==> config.mk <==
export PLATFORM = ihp-sg13g2
export DESIGN_NAME = itu656_encoder
export DESIGN_NICKNAME = d
export VERILOG_FILES = /design/src/rtl/itu656_encoder.sv
export SDC_FILE = /design/constraint.sdc
export NUM_CORES = 1
export LEC_CHECK = 0
export ABC_CLOCK_PERIOD_IN_PS = 3500
export BUFFER_PORTS_ARGS = -buffer_cell sg13g2_buf_2
export CAP_MARGIN = 20
export CORE_AREA = 18 18 128 131
export DETAILED_ROUTE_END_ITERATION = 10
export DIE_AREA = 0 0 146 149
export PLACE_DENSITY_LB_ADDON = 0.05
export SKIP_LAST_GASP = 1
export SLEW_MARGIN = 20
export SYNTH_ARGS = -nofsm -noshare
export SYNTH_HDL_FRONTEND = slang
export SYNTH_SLANG_ARGS = --single-unit
==> constraint.sdc <==
create_clock -name iCLK_27 -period 3.5 [get_ports iCLK_27]
set_clock_uncertainty 0.15 [all_clocks]
set_input_delay 0.35 -clock iCLK_27 [delete_from_list [all_inputs] [get_ports iCLK_27]]
set_output_delay 0.35 -clock iCLK_27 [all_outputs]
set_load 0.005 [all_outputs]
==> src/rtl/itu656_encoder.sv <==
// BT.656 525/60 byte-stream generator and timing master; pixels are requested two bytes ahead of use.
// Registered outputs; no backpressure: a pixel not supplied in time is blanked and flagged as underrun.
module itu656_encoder #(
  parameter int H_ACTIVE = 720,
  parameter int H_BLANK  = 268,
  parameter int V_TOTAL  = 525
) (
  input  logic        iCLK_27,
  input  logic        iRST_N,
  input  logic [15:0] iYC,
  input  logic        iYC_VALID,
  output logic        oREQ,
  output logic [9:0]  oREQ_X,
  output logic [8:0]  oREQ_Y,
  output logic        oFIELD,
  output logic [7:0]  oTD_DATA,
  output logic        oHBLANK,
  output logic        oVBLANK,
  output logic        oUNDERRUN
);

  localparam int LINE_LEN = 8 + H_BLANK + 2 * H_ACTIVE;
  localparam int BW       = $clog2(LINE_LEN);

  localparam logic [BW-1:0] B_BLK     = BW'(4);
  localparam logic [BW-1:0] B_SAV     = BW'(4 + H_BLANK);
  localparam logic [BW-1:0] B_REQ0    = BW'(6 + H_BLANK);
  localparam logic [BW-1:0] B_ACT     = BW'(8 + H_BLANK);
  localparam logic [BW-1:0] B_REQ_END = BW'(6 + H_BLANK + 2 * H_ACTIVE);
  localparam logic [BW-1:0] B_LAST    = BW'(LINE_LEN - 1);
  localparam logic [9:0]    L_LAST    = 10'(V_TOTAL);

  // b/l address the byte that the next clock edge puts on oTD_DATA
  logic [BW-1:0] b;
  logic [9:0]    l;
  logic          f, v, in_eav, in_sav, in_act, req_now, c_slot, act_odd;
  logic [1:0]    sav_idx;
  logic [7:0]    y_hold, next_byte;

  function automatic logic [7:0] xy(input logic fb, input logic vb, input logic hb);
    return {1'b1, fb, vb, hb, vb ^ hb, fb ^ hb, fb ^ vb, fb ^ vb ^ hb};
  endfunction

  function automatic logic [7:0] clip(input logic [7:0] d);
    return (d == 8'h00) ? 8'h01 : (d == 8'hFF) ? 8'hFE : d;
  endfunction

  function automatic logic [7:0] tcode(input logic [1:0] idx, input logic [7:0] code);
    case (idx)
      2'd0:    return 8'hFF;
      2'd3:    return code;
      default: return 8'h00;
    endcase
  endfunction

  always_comb begin
    f       = (l <= 10'd3) || (l >= 10'd266);
    v       = (l <= 10'd19) || ((l >= 10'd264) && (l <= 10'd282));
    in_eav  = b < B_BLK;
    in_sav  = (b >= B_SAV) && (b < B_ACT);
    in_act  = b >= B_ACT;
    sav_idx = 2'(b - B_SAV);
    act_odd = b[0] ^ B_ACT[0];
    c_slot  = in_act && !act_odd;
    req_now = !v && (b >= B_REQ0) && (b < B_REQ_END) && (b[0] == B_REQ0[0]);

    next_byte = b[0] ? 8'h10 : 8'h80;
    if (in_eav)
      next_byte = tcode(b[1:0], xy(f, v, 1'b1));
    else if (in_sav)
      next_byte = tcode(sav_idx, xy(f, v, 1'b0));
    else if (in_act && !v)
      next_byte = c_slot ? (iYC_VALID ? clip(iYC[7:0]) : 8'h80) : y_hold;
    else if (in_act)
      next_byte = act_odd ? 8'h10 : 8'h80;
  end

  always_ff @(posedge iCLK_27) begin
    if (!iRST_N) begin
      b         <= '0;
      l         <= 10'd1;
      oTD_DATA  <= 8'h80;
      oREQ      <= 1'b0;
      oREQ_X    <= '0;
      oREQ_Y    <= '0;
      oFIELD    <= 1'b0;
      oHBLANK   <= 1'b1;
      oVBLANK   <= 1'b1;
      oUNDERRUN <= 1'b0;
      y_hold    <= 8'h10;
    end else begin
      oTD_DATA <= next_byte;
      oFIELD   <= f;
      oVBLANK  <= v;
      oHBLANK  <= !in_act;
      oREQ     <= req_now;
      if (req_now) begin
        oREQ_X <= 10'((b - B_REQ0) >> 1);
        oREQ_Y <= f ? 9'(l - 10'd283) : 9'(l - 10'd20);
      end
      // iYC is sampled on the edge that emits the chroma byte; luma follows one byte later
      if (c_slot && !v) begin
        y_hold <= iYC_VALID ? clip(iYC[15:8]) : 8'h10;
        if (!iYC_VALID)
          oUNDERRUN <= 1'b1;
      end
      if (b == B_LAST) begin
        b <= '0;
        l <= (l == L_LAST) ? 10'd1 : l + 10'd1;
      end else begin
        b <= b + BW'(1);
      end
    end
  end

endmodule

# Word-level counts from Yosys, hierarchy flattened
# Cells that the tools add are included.
[word_totals]
register_bits = 61
word_cells = 75
in_bits = 19
output_inout_bits = 32
[classes]
bitwise = 7
n_eq_ne = 6
n_reduce_logical = 19
addsub = 6
n_mux = 15
magnitude_cmp = 11
[op_table]
columns = ["cell", "n"]
rows = [
  ["$mux W8", 11],
  ["$ge A11 B9 Y1 const B", 3],
  ["$pmux W8 S2", 2],
  ["$ge A10 B9 Y1 const B", 2],
  ["$eq A8 B8 Y1 const B", 2],
  ["$logic_not A8 Y1", 2],
  ["$add A11 B1 Y11 const B", 1],
  ["$eq A11 B11 Y1 const B", 1],
  ["$lt A11 B11 Y1 const B", 1],
  ["$lt A11 B3 Y1 const B", 1],
  ["$lt A11 B9 Y1 const B", 1],
  ["$sub A11 B9 Y11 const B", 1],
  ["$add A10 B1 Y10 const B", 1],
  ["$eq A10 B10 Y1 const B", 1],
  ["$le A10 B2 Y1 const B", 1],
  ["$le A10 B5 Y1 const B", 1],
  ["$le A10 B9 Y1 const B", 1],
  ["$mux W10", 1],
  ["$mux W9", 1],
  ["$sub A9 B5 Y9 const B", 1],
  ["$sub A9 B9 Y9 const B", 1],
  ["$logic_and A1 B1 Y1", 8],
  ["$not A1 Y1", 6],
  ["$eq A2 B2 Y1 const B", 2],
  ["7 further kinds", 11],
]

# Depth between registers and ports, before layout
# Gate-level depths: netlist of the first run.
[logic_depth]
word_depth = 8
mapped_depth = 9
mapped_depth_nobuf = 6

# Least setup slack after synthesis of the first run
# No wires, ideal clock.
[synth_timing]
path_kind = "register to register"
startpoint = "reg b[2]"
endpoint = "reg l[9]"
synth_period_minus_slack_ns = 1.494
stages_incl_launch_ff = 8
path_slack_ns = 2.006
setup_ns = 0.122
n_path_buf = 1
arrival_time_ns = 1.222
path_cell_list = "dfrbpq_1 -> buf_16 -> or2_2 -> or4_2 -> nor4_2 -> nand4_1 -> xor2_1 -> a21oi_2"
[synth_between]
elab_chain_cells = 1
[synth_rtl]
columns = ["element", "line_no", "text"]
rows = [
  ["start, declared", "34", "logic [BW-1:0] b;"],
  ["start signal, assigned", "111", "b <= b + BW'(1);"],
  ["$eq A11 B11 Y1", "107", "if (b == B_LAST) begin"],
  ["end signal, assigned", "109", "l <= (l == L_LAST) ? 10'd1 : l + 10'd1;"],
  ["end, declared", "35", "logic [9:0] l;"],
]
# No other way between the ends.
# A chain may end at the register's enable or synchronous reset.

# Worst setup path after layout of the first run
[layout_timing]
startpoint = "reg l[2]"
endpoint = "reg oREQ_Y[5]"
[layout_between]
elab_chain_cells = 7
word_cells_on_any_way = 15
classes_between = "2 x add/sub; 5 x order compare; 1 x mux; 7 x reduce/logical"
[layout_rtl]
columns = ["element", "line_no", "text"]
rows = [
  ["$ge A10 B9 Y1 or $le A10 B9 Y1 (tied branches)", "58", "v = (l <= 10'd19) || ((l >= 10'd264) && (l <= 10'd282));"],
  ["$logic_and A1 B1 Y1", "58", ""],
  ["$logic_or A1 B1 Y1", "58", ""],
  ["$logic_not A1 Y1", "65", "req_now = !v && (b >= B_REQ0) && (b < B_REQ_END) && (b[0] == B_REQ0[0]);"],
  ["$logic_and A1 B1 Y1 (3 in series)", "65", ""],
  ["end signal, assigned", "99", "oREQ_Y <= f ? 9'(l - 10'd283) : 9'(l - 10'd20);"],
  ["end, declared", "14", "output logic [8:0] oREQ_Y,"],
]
# Parallel ways exist; a longest one is shown, timed or not.

==> results.sh, run 1 <==
export IMPL_crit_buf_inv=4
export IMPL_p_total_uw=1580
export IMPL_critPathMaxFanout=8
export IMPL_placed_area_sq_um=7210
export IMPL_ctsResizeCount=0
export IMPL_synth_area_sq_um=6520
export IMPL_grtUsageTotal_pct=8.11
export IMPL_switching_share_pct=15.9
export IMPL_critPathSlowestCell="a21oi_1"
export IMPL_num_rows=29
export IMPL_synth_area_leaders="dfrbpq_1 46%, a21oi_1 5.2%, o21ai_1 5.2%"
export IMPL_avgSynthCellArea_sq_um=15.6
export IMPL_cp_startpoint="l[2]"
export IMPL_wl_per_cell_um=22.3
export IMPL_seq_power_share_pct=60.4
export IMPL_slew_violations=0
export IMPL_diodes=0
export IMPL_cts_tree="done"
export IMPL_cts_max_level=4
export IMPL_first_iter_violations=300
export IMPL_p_int_uw=1330
export IMPL_drc=0
export IMPL_crit_family="buffers and inverters"
export IMPL_port_buffer_count=50
export IMPL_grt_setup_unrepaired="false"
export IMPL_fmax_mhz=469
export IMPL_area_growth_pct=16.9
export IMPL_worstHoldPathType="input pin to flip-flop"
export IMPL_drv_fanout=1
export IMPL_worstPathCellList="buf_1 -> a21o_1 -> a21oi_1 -> a21oi_1 -> and3_1 -> buf_1 -> buf_1 -> buf_1 -> nand3_1 -> nor2b_1"
export IMPL_cp_end_kind="flip-flop"
export IMPL_clkSinkCount=61
export IMPL_violations="fanout limit"
export IMPL_power_leakage_uw=0.304
export IMPL_nFillCells=658
export IMPL_setup_violations=0
export IMPL_synth_area_leader_cell="dfrbpq_1"
export IMPL_die_w_um=146
export IMPL_period_share_pct=61.0
export IMPL_switchingPower_uw=251
export IMPL_hold_violations=0
export IMPL_cts_setup_buffers=0
export IMPL_synth_top_area_share_pct=45.9
export IMPL_antenna_found_initial=0
export IMPL_ff_latch_area_sq_um=2990
export IMPL_status="finished, violations left"
export IMPL_ys_ff_latch=61
export IMPL_max_cap_viol_count=0
export IMPL_r2r_start="l[2]"
export IMPL_ys_seq_area_share_pct=45.9
export IMPL_multi_input_area_sq_um=3060
export IMPL_synthFlopType="dfrbpq_1"
export IMPL_die_height_um=149
export IMPL_dp_hpwl_mm=9.58
export IMPL_grt_pass1_wl_mm=20.0
export IMPL_dieArea_sq_um=21800
export IMPL_drt_pass1_iterations=4
export IMPL_ctsHoldBuffers=0
export IMPL_powerDensity_nw_per_um2=208
export IMPL_start_util_pct=54.3
export IMPL_final_core_util_pct=63.5
export IMPL_root_buffer="buf_4"
export IMPL_clk_pin_slew_ns=0.03
export IMPL_coreArea_sq_um=12000
export IMPL_synth_distinct_cells=38
export IMPL_synthCells=417
export IMPL_power_share_clock_pct=34.3
export IMPL_cts_buffers=17
export IMPL_fin_crit_ns=2.13
export IMPL_path_class="flip-flop to flip-flop"
export IMPL_ant_nets=0
export IMPL_tightest_slew_ns=0.473
export IMPL_grt_pass1_vias=3334
export IMPL_power_frac_comb_pct=5.2
export IMPL_fin_nets=564
export IMPL_arrival_ns=2.20
export IMPL_io_pins=51
export IMPL_route_vias_total=3219
export IMPL_nWellTaps=0
export IMPL_cpMostUsedCell="buf_1"
export IMPL_clk_path_buf_depth=2
export IMPL_worstPathRequired_ns=3.56
export IMPL_startpoint_type="flip-flop"
export IMPL_gp_congestion=0.546
export IMPL_overflow=0
export IMPL_relSlewSlack_pct=81.1
export IMPL_wl_mm=12.2
export IMPL_yosys_warnings=1
export IMPL_fin_area_sq_um=7620
export IMPL_grt_max_degree=17
export IMPL_min_from="iYC[10]"
export IMPL_drive_gt1_share_pct=14.3
export IMPL_layout_common_cells="61 x dfrbpq_1, 61 x tiehi, 50 x buf_2, 46 x nand2_1, 40 x nor2_1"
export IMPL_clk_latency_ns=0.33
export IMPL_setup_tns_ns=0
export IMPL_crit_path_max_incr_delay_ns=0.30
export IMPL_vias_per_cell=5.90
export IMPL_ir_drop_mv=6.22
area by class of cell:
cell class / instances / area share (%)
clock buffers: 17 / 5.14
clock inverters: 3 / 0.214
inverters: 15 / 1.07
multi-input cells: 314 / 40.2
flip-flops and latches: 61 / 39.2
tie cells: 61 / 5.81
repair buffers: 75 / 8.34
routing by layer:
metal	vias up	GRT usage, %	wire length, um	part of all wire (%)
Metal4	2	0.0876	288	2.4
Metal3	72	13.3	5810	48
Metal5	-	0	10	0.082
Metal1	1689	-	-	-
Metal2	1456	19.9	6060	50
Yosys cell counts, drive strengths merged, types with 9 or more instances:
| library cell | instances |
|---|---|
| o21ai | 37 |
| inv | 15 |
| dfrbpq | 61 |
| nor3 | 18 |
| and2 | 13 |
| nand3 | 20 |
| a21o | 9 |
| nor2 | 41 |
| a21oi | 39 |
| nand4 | 11 |
| xor2 | 11 |
| xnor2 | 15 |
| buf | 26 |
| a22oi | 9 |
| nand2 | 46 |
power groups by stage:
stage          sequential, uW  combinational (uW)  clock, uW
3_3_place_gp              964                81.3          0
6_report                  956                83.0        543
3_5_place_dp              964                81.4          0
4_1_cts                   956                82.2        556
2_1_floorplan             964                53.7          0
5_1_grt                   956                93.0        584
registers in the layout, summed over array words and instances, names as in the netlist, 8 cells and up:
name / cells
oTD_DATA: 8
y_hold: 8
oREQ_X: 10
b: 11
l: 10
oREQ_Y: 9
worst register-to-register path, stage delays in order, from the launching register on:
cell and delay, ns:
dfrbpq_1 0.23, buf_1 0.18, a21o_1 0.12, a21oi_1 0.13, a21oi_1 0.30, and3_1 0.25, buf_1 0.14, buf_1 0.16
buf_1 0.18, nand3_1 0.09, nor2b_1 0.08
path summary, 6_finish.rpt:
check | end | slack [ns] | depth (start not counted)
setup / recovery | oREQ_Y[5] | 1.37 | 10
hold / removal | y_hold[2] | 0.07 | 3
setup reg to reg | oREQ_Y[5] | 1.37 | 10
hold reg to reg | oREQ_Y[8] | 0.14 | 2
through the flow:
stage	std cells	worst slack (ns)	hold WS, ns
floorplan	477	2.01	0.119
global placement	526	1.49	0.127
detailed placement	526	1.37	0.131
CTS	546	1.36	0.0565
global route	546	1.21	0.0471
finish	546	1.37	0.0681
cell families after synthesis:
| kind of cell | share of synthesized area (%) |
|---|---|
| buf+inv | 7.02 |
| mux | 0.557 |
| compound gates | 14.9 |
| flops | 45.9 |
| other cells | 0.111 |
| simple gates | 25.7 |
| xor+xnor | 5.79 |
Note: power is estimated with default switching activity, not from simulation.
==> run 2, diff against run 1 <==
- ABC_CLOCK_PERIOD_IN_PS: 3500 -> 1900
- CORE_AREA: 18 18 128 131 -> 18 18 130 133
- DIE_AREA: 0 0 146 149 -> 0 0 148 151
- clock period: 3.5 -> 1.9 ns (I/O delays scaled with it)
==> results.sh, run 2 (synthesis gave the netlist of run 1 again) <==
export IMPL_route_vias_total=3250
export IMPL_die_w_um=148
export IMPL_coreArea_sq_um=12600
export IMPL_nFillCells=717
export IMPL_startpoint_type="flip-flop"
export IMPL_dr_wl_metal4_um=403
export IMPL_clk_latency_ns=0.33
export IMPL_setup_violations=0
export IMPL_placed_area_sq_um=7260
export IMPL_vias_per_cell=5.77
export IMPL_powerDensity_nw_per_um2=373
export IMPL_fin_area_sq_um=7830
export IMPL_critPathMaxFanout=8
export IMPL_largest_reg_flops=11
export IMPL_drv_fanout=1
export IMPL_wl_per_cell_um=21.6
export IMPL_port_buffer_count=50
export IMPL_ctsResizeCount=0
export IMPL_gp_congestion=0.527
export IMPL_grt_pass1_vias=3392
export IMPL_crit_buf_inv=0
export IMPL_cts_max_level=4
export IMPL_diodes=0
export IMPL_crit_path_max_incr_delay_ns=0.30
export IMPL_drc=0
export IMPL_final_cells=563
export IMPL_path_depth=6
export IMPL_slew_violations=0
export IMPL_hold_depth=4
export IMPL_clkSinkCount=61
export IMPL_worstPathCellList="nor4_2 -> a21o_2 -> nor2_2 -> a221oi_1 -> mux2_1 -> o21ai_1"
export IMPL_period_share_pct=88.8
export IMPL_violations="fanout limit"
export IMPL_grt_setup_unrepaired="false"
export IMPL_ir_drop_mv=6.84
export IMPL_hold_violations=0
export IMPL_cts_tree="done"
export IMPL_clk_path_buf_depth=2
export IMPL_highest_layer="Metal5"
export IMPL_dp_cells=533
export IMPL_wl_metal2_mm=5.98
export IMPL_io_pins=51
export IMPL_setup_tns_ns=0
export IMPL_tightest_slew_ns=0.375
export IMPL_ff_latch_area_sq_um=2990
export IMPL_fmax_mhz=593
export IMPL_area_growth_pct=20.2
export IMPL_arrival_ns=1.72
export IMPL_worstHoldPathType="input pin to flip-flop"
export IMPL_cts_setup_buffers=0
export IMPL_path_class="flip-flop to flip-flop"
export IMPL_grt_pass1_wl_mm=20.1
export IMPL_critPathSlowestCell="nor4_2"
export IMPL_clk_pin_slew_ns=0.03
export IMPL_crit_family="compound AO/OA/AOI/OAI gates"
export IMPL_first_iter_violations=179
export IMPL_worstPathRequired_ns=1.93
export IMPL_drive_gt1_share_pct=14.0
export IMPL_dr_wl_metal3_mm=5.76
export IMPL_multi_input_area_sq_um=3060
export IMPL_power_leakage_uw=0.328
export IMPL_top_register="b"
export IMPL_overflow=0
export IMPL_wl_mm=12.2
export IMPL_nWellTaps=0
export IMPL_relSlewSlack_pct=85.0
export IMPL_dp_hpwl_mm=9.49
export IMPL_cp_end_kind="flip-flop"
export IMPL_ctsHoldBuffers=10
export IMPL_start_util_pct=51.6
export IMPL_num_rows=30
export IMPL_grtUsageTotal_pct=8.01
export IMPL_fin_crit_ns=1.69
export IMPL_grt_max_degree=17
export IMPL_drt_pass1_iterations=4
export IMPL_holdWs_ns=0.0133
export IMPL_antenna_found_initial=0
export IMPL_dieArea_sq_um=22300
export IMPL_max_cap_viol_count=0
export IMPL_die_height_um=151
export IMPL_ant_nets=0
export IMPL_status="finished, violations left"
export IMPL_layout_common_cells="61 x dfrbpq_1, 61 x tiehi, 51 x buf_2, 46 x nand2_1, 40 x nor2_1"
export IMPL_top_regs="b x11, l x10, oREQ_X x10"
export IMPL_cts_buffers=17
export IMPL_fin_nets=581
export IMPL_root_buffer="buf_4"
export IMPL_reg2regPathDepth=6
-- run 2: cell types whose count changed in the layout (fill, tap and decap cells not counted), sizes merged --
cell         before  now
buf              92   99
dlygate4sd3       0   10
-- run 2: where the power goes --
group	switching (uW)	internal, uW
Combinational	95.2	69.8
Sequential	7.42	1750
Clock	360	638
-- run 2: cell type report --
| cell class | count | area share (%) |
|---|---|---|
| multi-input cells | 314 | 39.1 |
| flip-flops and latches | 61 | 38.1 |
| repair buffers | 92 | 10.9 |
| tie cells | 61 | 5.65 |
| clock buffers | 17 | 5.00 |
| inverters | 15 | 1.04 |
| clock inverters | 3 | 0.208 |
-- run 2: worst paths after layout --
| path | start | end | slack [ns] |
|---|---|---|---|
| min reg2reg | oUNDERRUN | oUNDERRUN | 0.14 |
| min | iYC[2] | oTD_DATA[2] | 0.01 |
| max reg2reg | l[4] | oTD_DATA[0] | 0.21 |
| max | l[4] | oTD_DATA[0] | 0.21 |
-- run 2: routing by layer --
| layer | vias up | track usage, % |
|---|---|---|
| Metal2 | 1450 | 20.0 |
| Metal5 | - | 0 |
| Metal3 | 68 | 12.9 |
| Metal4 | 2 | 0 |
| Metal1 | 1730 | - |
-- run 2: through the flow --
step	total power [uW]	utilization [%]	setup slack, ns
6_report	2920	62.0	0.212
5_1_grt	3030	62.0	0.0597
4_1_cts	2950	62.0	0.222
3_5_place_dp	1930	57.5	0.238
3_3_place_gp	1930	57.5	0.240
2_1_floorplan	1880	-	0.406
-- run 2: worst min-delay path, stage by stage --
cell      delay (ns)
buf_2           0.07
a22oi_1         0.06
nand2b_1        0.08
a21oi_1         0.06
==> run 3, diff against run 2 <==
- HOLD_SLACK_MARGIN: not set -> 0.15
==> results.sh, run 3 (synthesis gave the netlist of run 1 again) <==
export IMPL_holdWs_ns=0.144
export IMPL_violations="fanout limit"
export IMPL_top_register="b"
export IMPL_p_int_uw=2470
export IMPL_worstPathCellList="nor4_2 -> a21o_2 -> nor2_2 -> a221oi_1 -> mux2_1 -> o21ai_1"
export IMPL_worstHoldPathType="flip-flop to flip-flop"
export IMPL_cp_end_kind="flip-flop"
export IMPL_setup_tns_ns=0
export IMPL_start_util_pct=51.6
export IMPL_clk_pin_slew_ns=0.03
export IMPL_fmax_mhz=592
export IMPL_fin_area_sq_um=8030
export IMPL_power_leakage_uw=0.321
export IMPL_area_growth_pct=23.3
export IMPL_dieArea_sq_um=22300
export IMPL_grt_max_degree=17
export IMPL_relSlewSlack_pct=85.0
export IMPL_worstPathRequired_ns=1.94
export IMPL_powerDensity_nw_per_um2=366
export IMPL_vias_per_cell=5.77
export IMPL_coreArea_sq_um=12600
export IMPL_wl_mm=12.5
export IMPL_ant_nets=0
export IMPL_drc=0
export IMPL_drt_pass1_iterations=4
export IMPL_startpoint_type="flip-flop"
export IMPL_fin_nets=593
export IMPL_ir_drop_mv=7.66
export IMPL_layout_common_cells="61 x dfrbpq_1, 61 x tiehi, 51 x buf_2, 46 x nand2_1, 40 x nor2_1"
export IMPL_route_vias_total=3315
export IMPL_cts_buffers=17
export IMPL_dp_hpwl_mm=9.49
export IMPL_switchingPower_uw=469
export IMPL_setup_violations=0
export IMPL_die_height_um=151
export IMPL_crit_path_max_incr_delay_ns=0.30
export IMPL_grtUsageTotal_pct=8.20
export IMPL_io_pins=51
export IMPL_power_frac_comb_pct=6.0
export IMPL_grt_pass1_wl_mm=20.6
export IMPL_num_rows=30
export IMPL_drive_gt1_share_pct=13.7
export IMPL_tightest_slew_ns=0.375
export IMPL_port_buffer_count=50
export IMPL_nWellTaps=0
export IMPL_clk_latency_ns=0.33
export IMPL_wl_per_cell_um=21.7
export IMPL_grt_setup_unrepaired="false"
export IMPL_status="finished, violations left"
export IMPL_final_core_util_pct=63.6
export IMPL_overflow=0
export IMPL_slew_violations=0
export IMPL_first_iter_violations=234
export IMPL_clk_path_buf_depth=2
export IMPL_seq_power_share_pct=59.9
export IMPL_hold_violations=0
export IMPL_clkSinkCount=61
export IMPL_root_buffer="buf_4"
export IMPL_critPathSlowestCell="nor4_2"
export IMPL_gp_congestion=0.527
export IMPL_largest_reg_flops=11
export IMPL_placed_area_sq_um=7260
export IMPL_max_cap_viol_count=0
export IMPL_cts_max_level=4
export IMPL_arrival_ns=1.72
export IMPL_critPathMaxFanout=8
export IMPL_fin_crit_ns=1.69
export IMPL_grt_pass1_vias=3443
export IMPL_antenna_found_initial=0
export IMPL_diodes=0
export IMPL_period_share_pct=88.9
export IMPL_top_regs="b x11, l x10, oREQ_X x10"
export IMPL_power_share_clock_pct=34.1
export IMPL_cts_tree="done"
export IMPL_path_class="flip-flop to flip-flop"
export IMPL_die_w_um=148
export IMPL_drv_fanout=1
export IMPL_switching_share_pct=16.0
## run 3: cell types whose count changed in the layout (fill, tap and decap cells not counted)
cell / before / now
dlygate4sd3_1: 10 / 22
## run 3: power groups by stage
stage / logic [uW] / clock network (uW) / registers, uW
after floorplan: 98.9 / 0 / 1780
after global placement: 150 / 0 / 1780
after detailed placement: 150 / 0 / 1780
after CTS: 174 / 1020 / 1760
after global routing: 197 / 1090 / 1760
final: 176 / 1000 / 1760
## run 3: worst paths after layout
check | cells past startpoint | slack, ns | startpoint | to
worst max register to register | 6 | 0.21 | l[4] | oTD_DATA[0]
worst max-delay path | 6 | 0.21 | l[4] | oTD_DATA[0]
worst min register to register | 2 | 0.14 | oREQ_X[9] | oREQ_X[9]
worst min-delay path | 2 | 0.14 | oREQ_X[9] | oREQ_X[9]
## run 3: worst max-delay path, delay by kind of cell (launching register included)
| family | cells | cell delay, ns |
|---|---|---|
| AO/OA/AOI/OAI | 3 | 0.55 |
| flip-flops | 1 | 0.25 |
| multiplexers | 1 | 0.21 |
| AND/OR/NAND/NOR | 2 | 0.38 |
## run 3: metal layers
metal   track usage, %  wire length [um]
Metal5               0                45
Metal4               0               387
Metal3            13.1              5810
Metal2            20.7              6240
## run 3: layout make-up
type                            count  area [sq um]
Sequential cell                    61          2990
Fill cell                         705          4600
Timing Repair Buffer              104          1050
Tie cell                           61           443
Clock inverter                      3          16.3
Clock buffer                       17           392
Inverter                           15          81.6
Multi-Input combinational cell    314          3060
## run 3: per-stage QoR
step                power [uW]  cells  setup WS, ns
floorplan                 1880    477         0.406
global placement          1930    533         0.240
detailed placement        1930    533         0.238
CTS                       2960    575         0.222
global route              3040    575        0.0597
finish                    2940    575         0.211
## run 3: repair_timing
action                                 in CTS  in global routing
hold buffers                               22                  0
endpoints found under the hold margin      34                  0
gates resized for setup                     0                  0
setup buffers                               0                  0
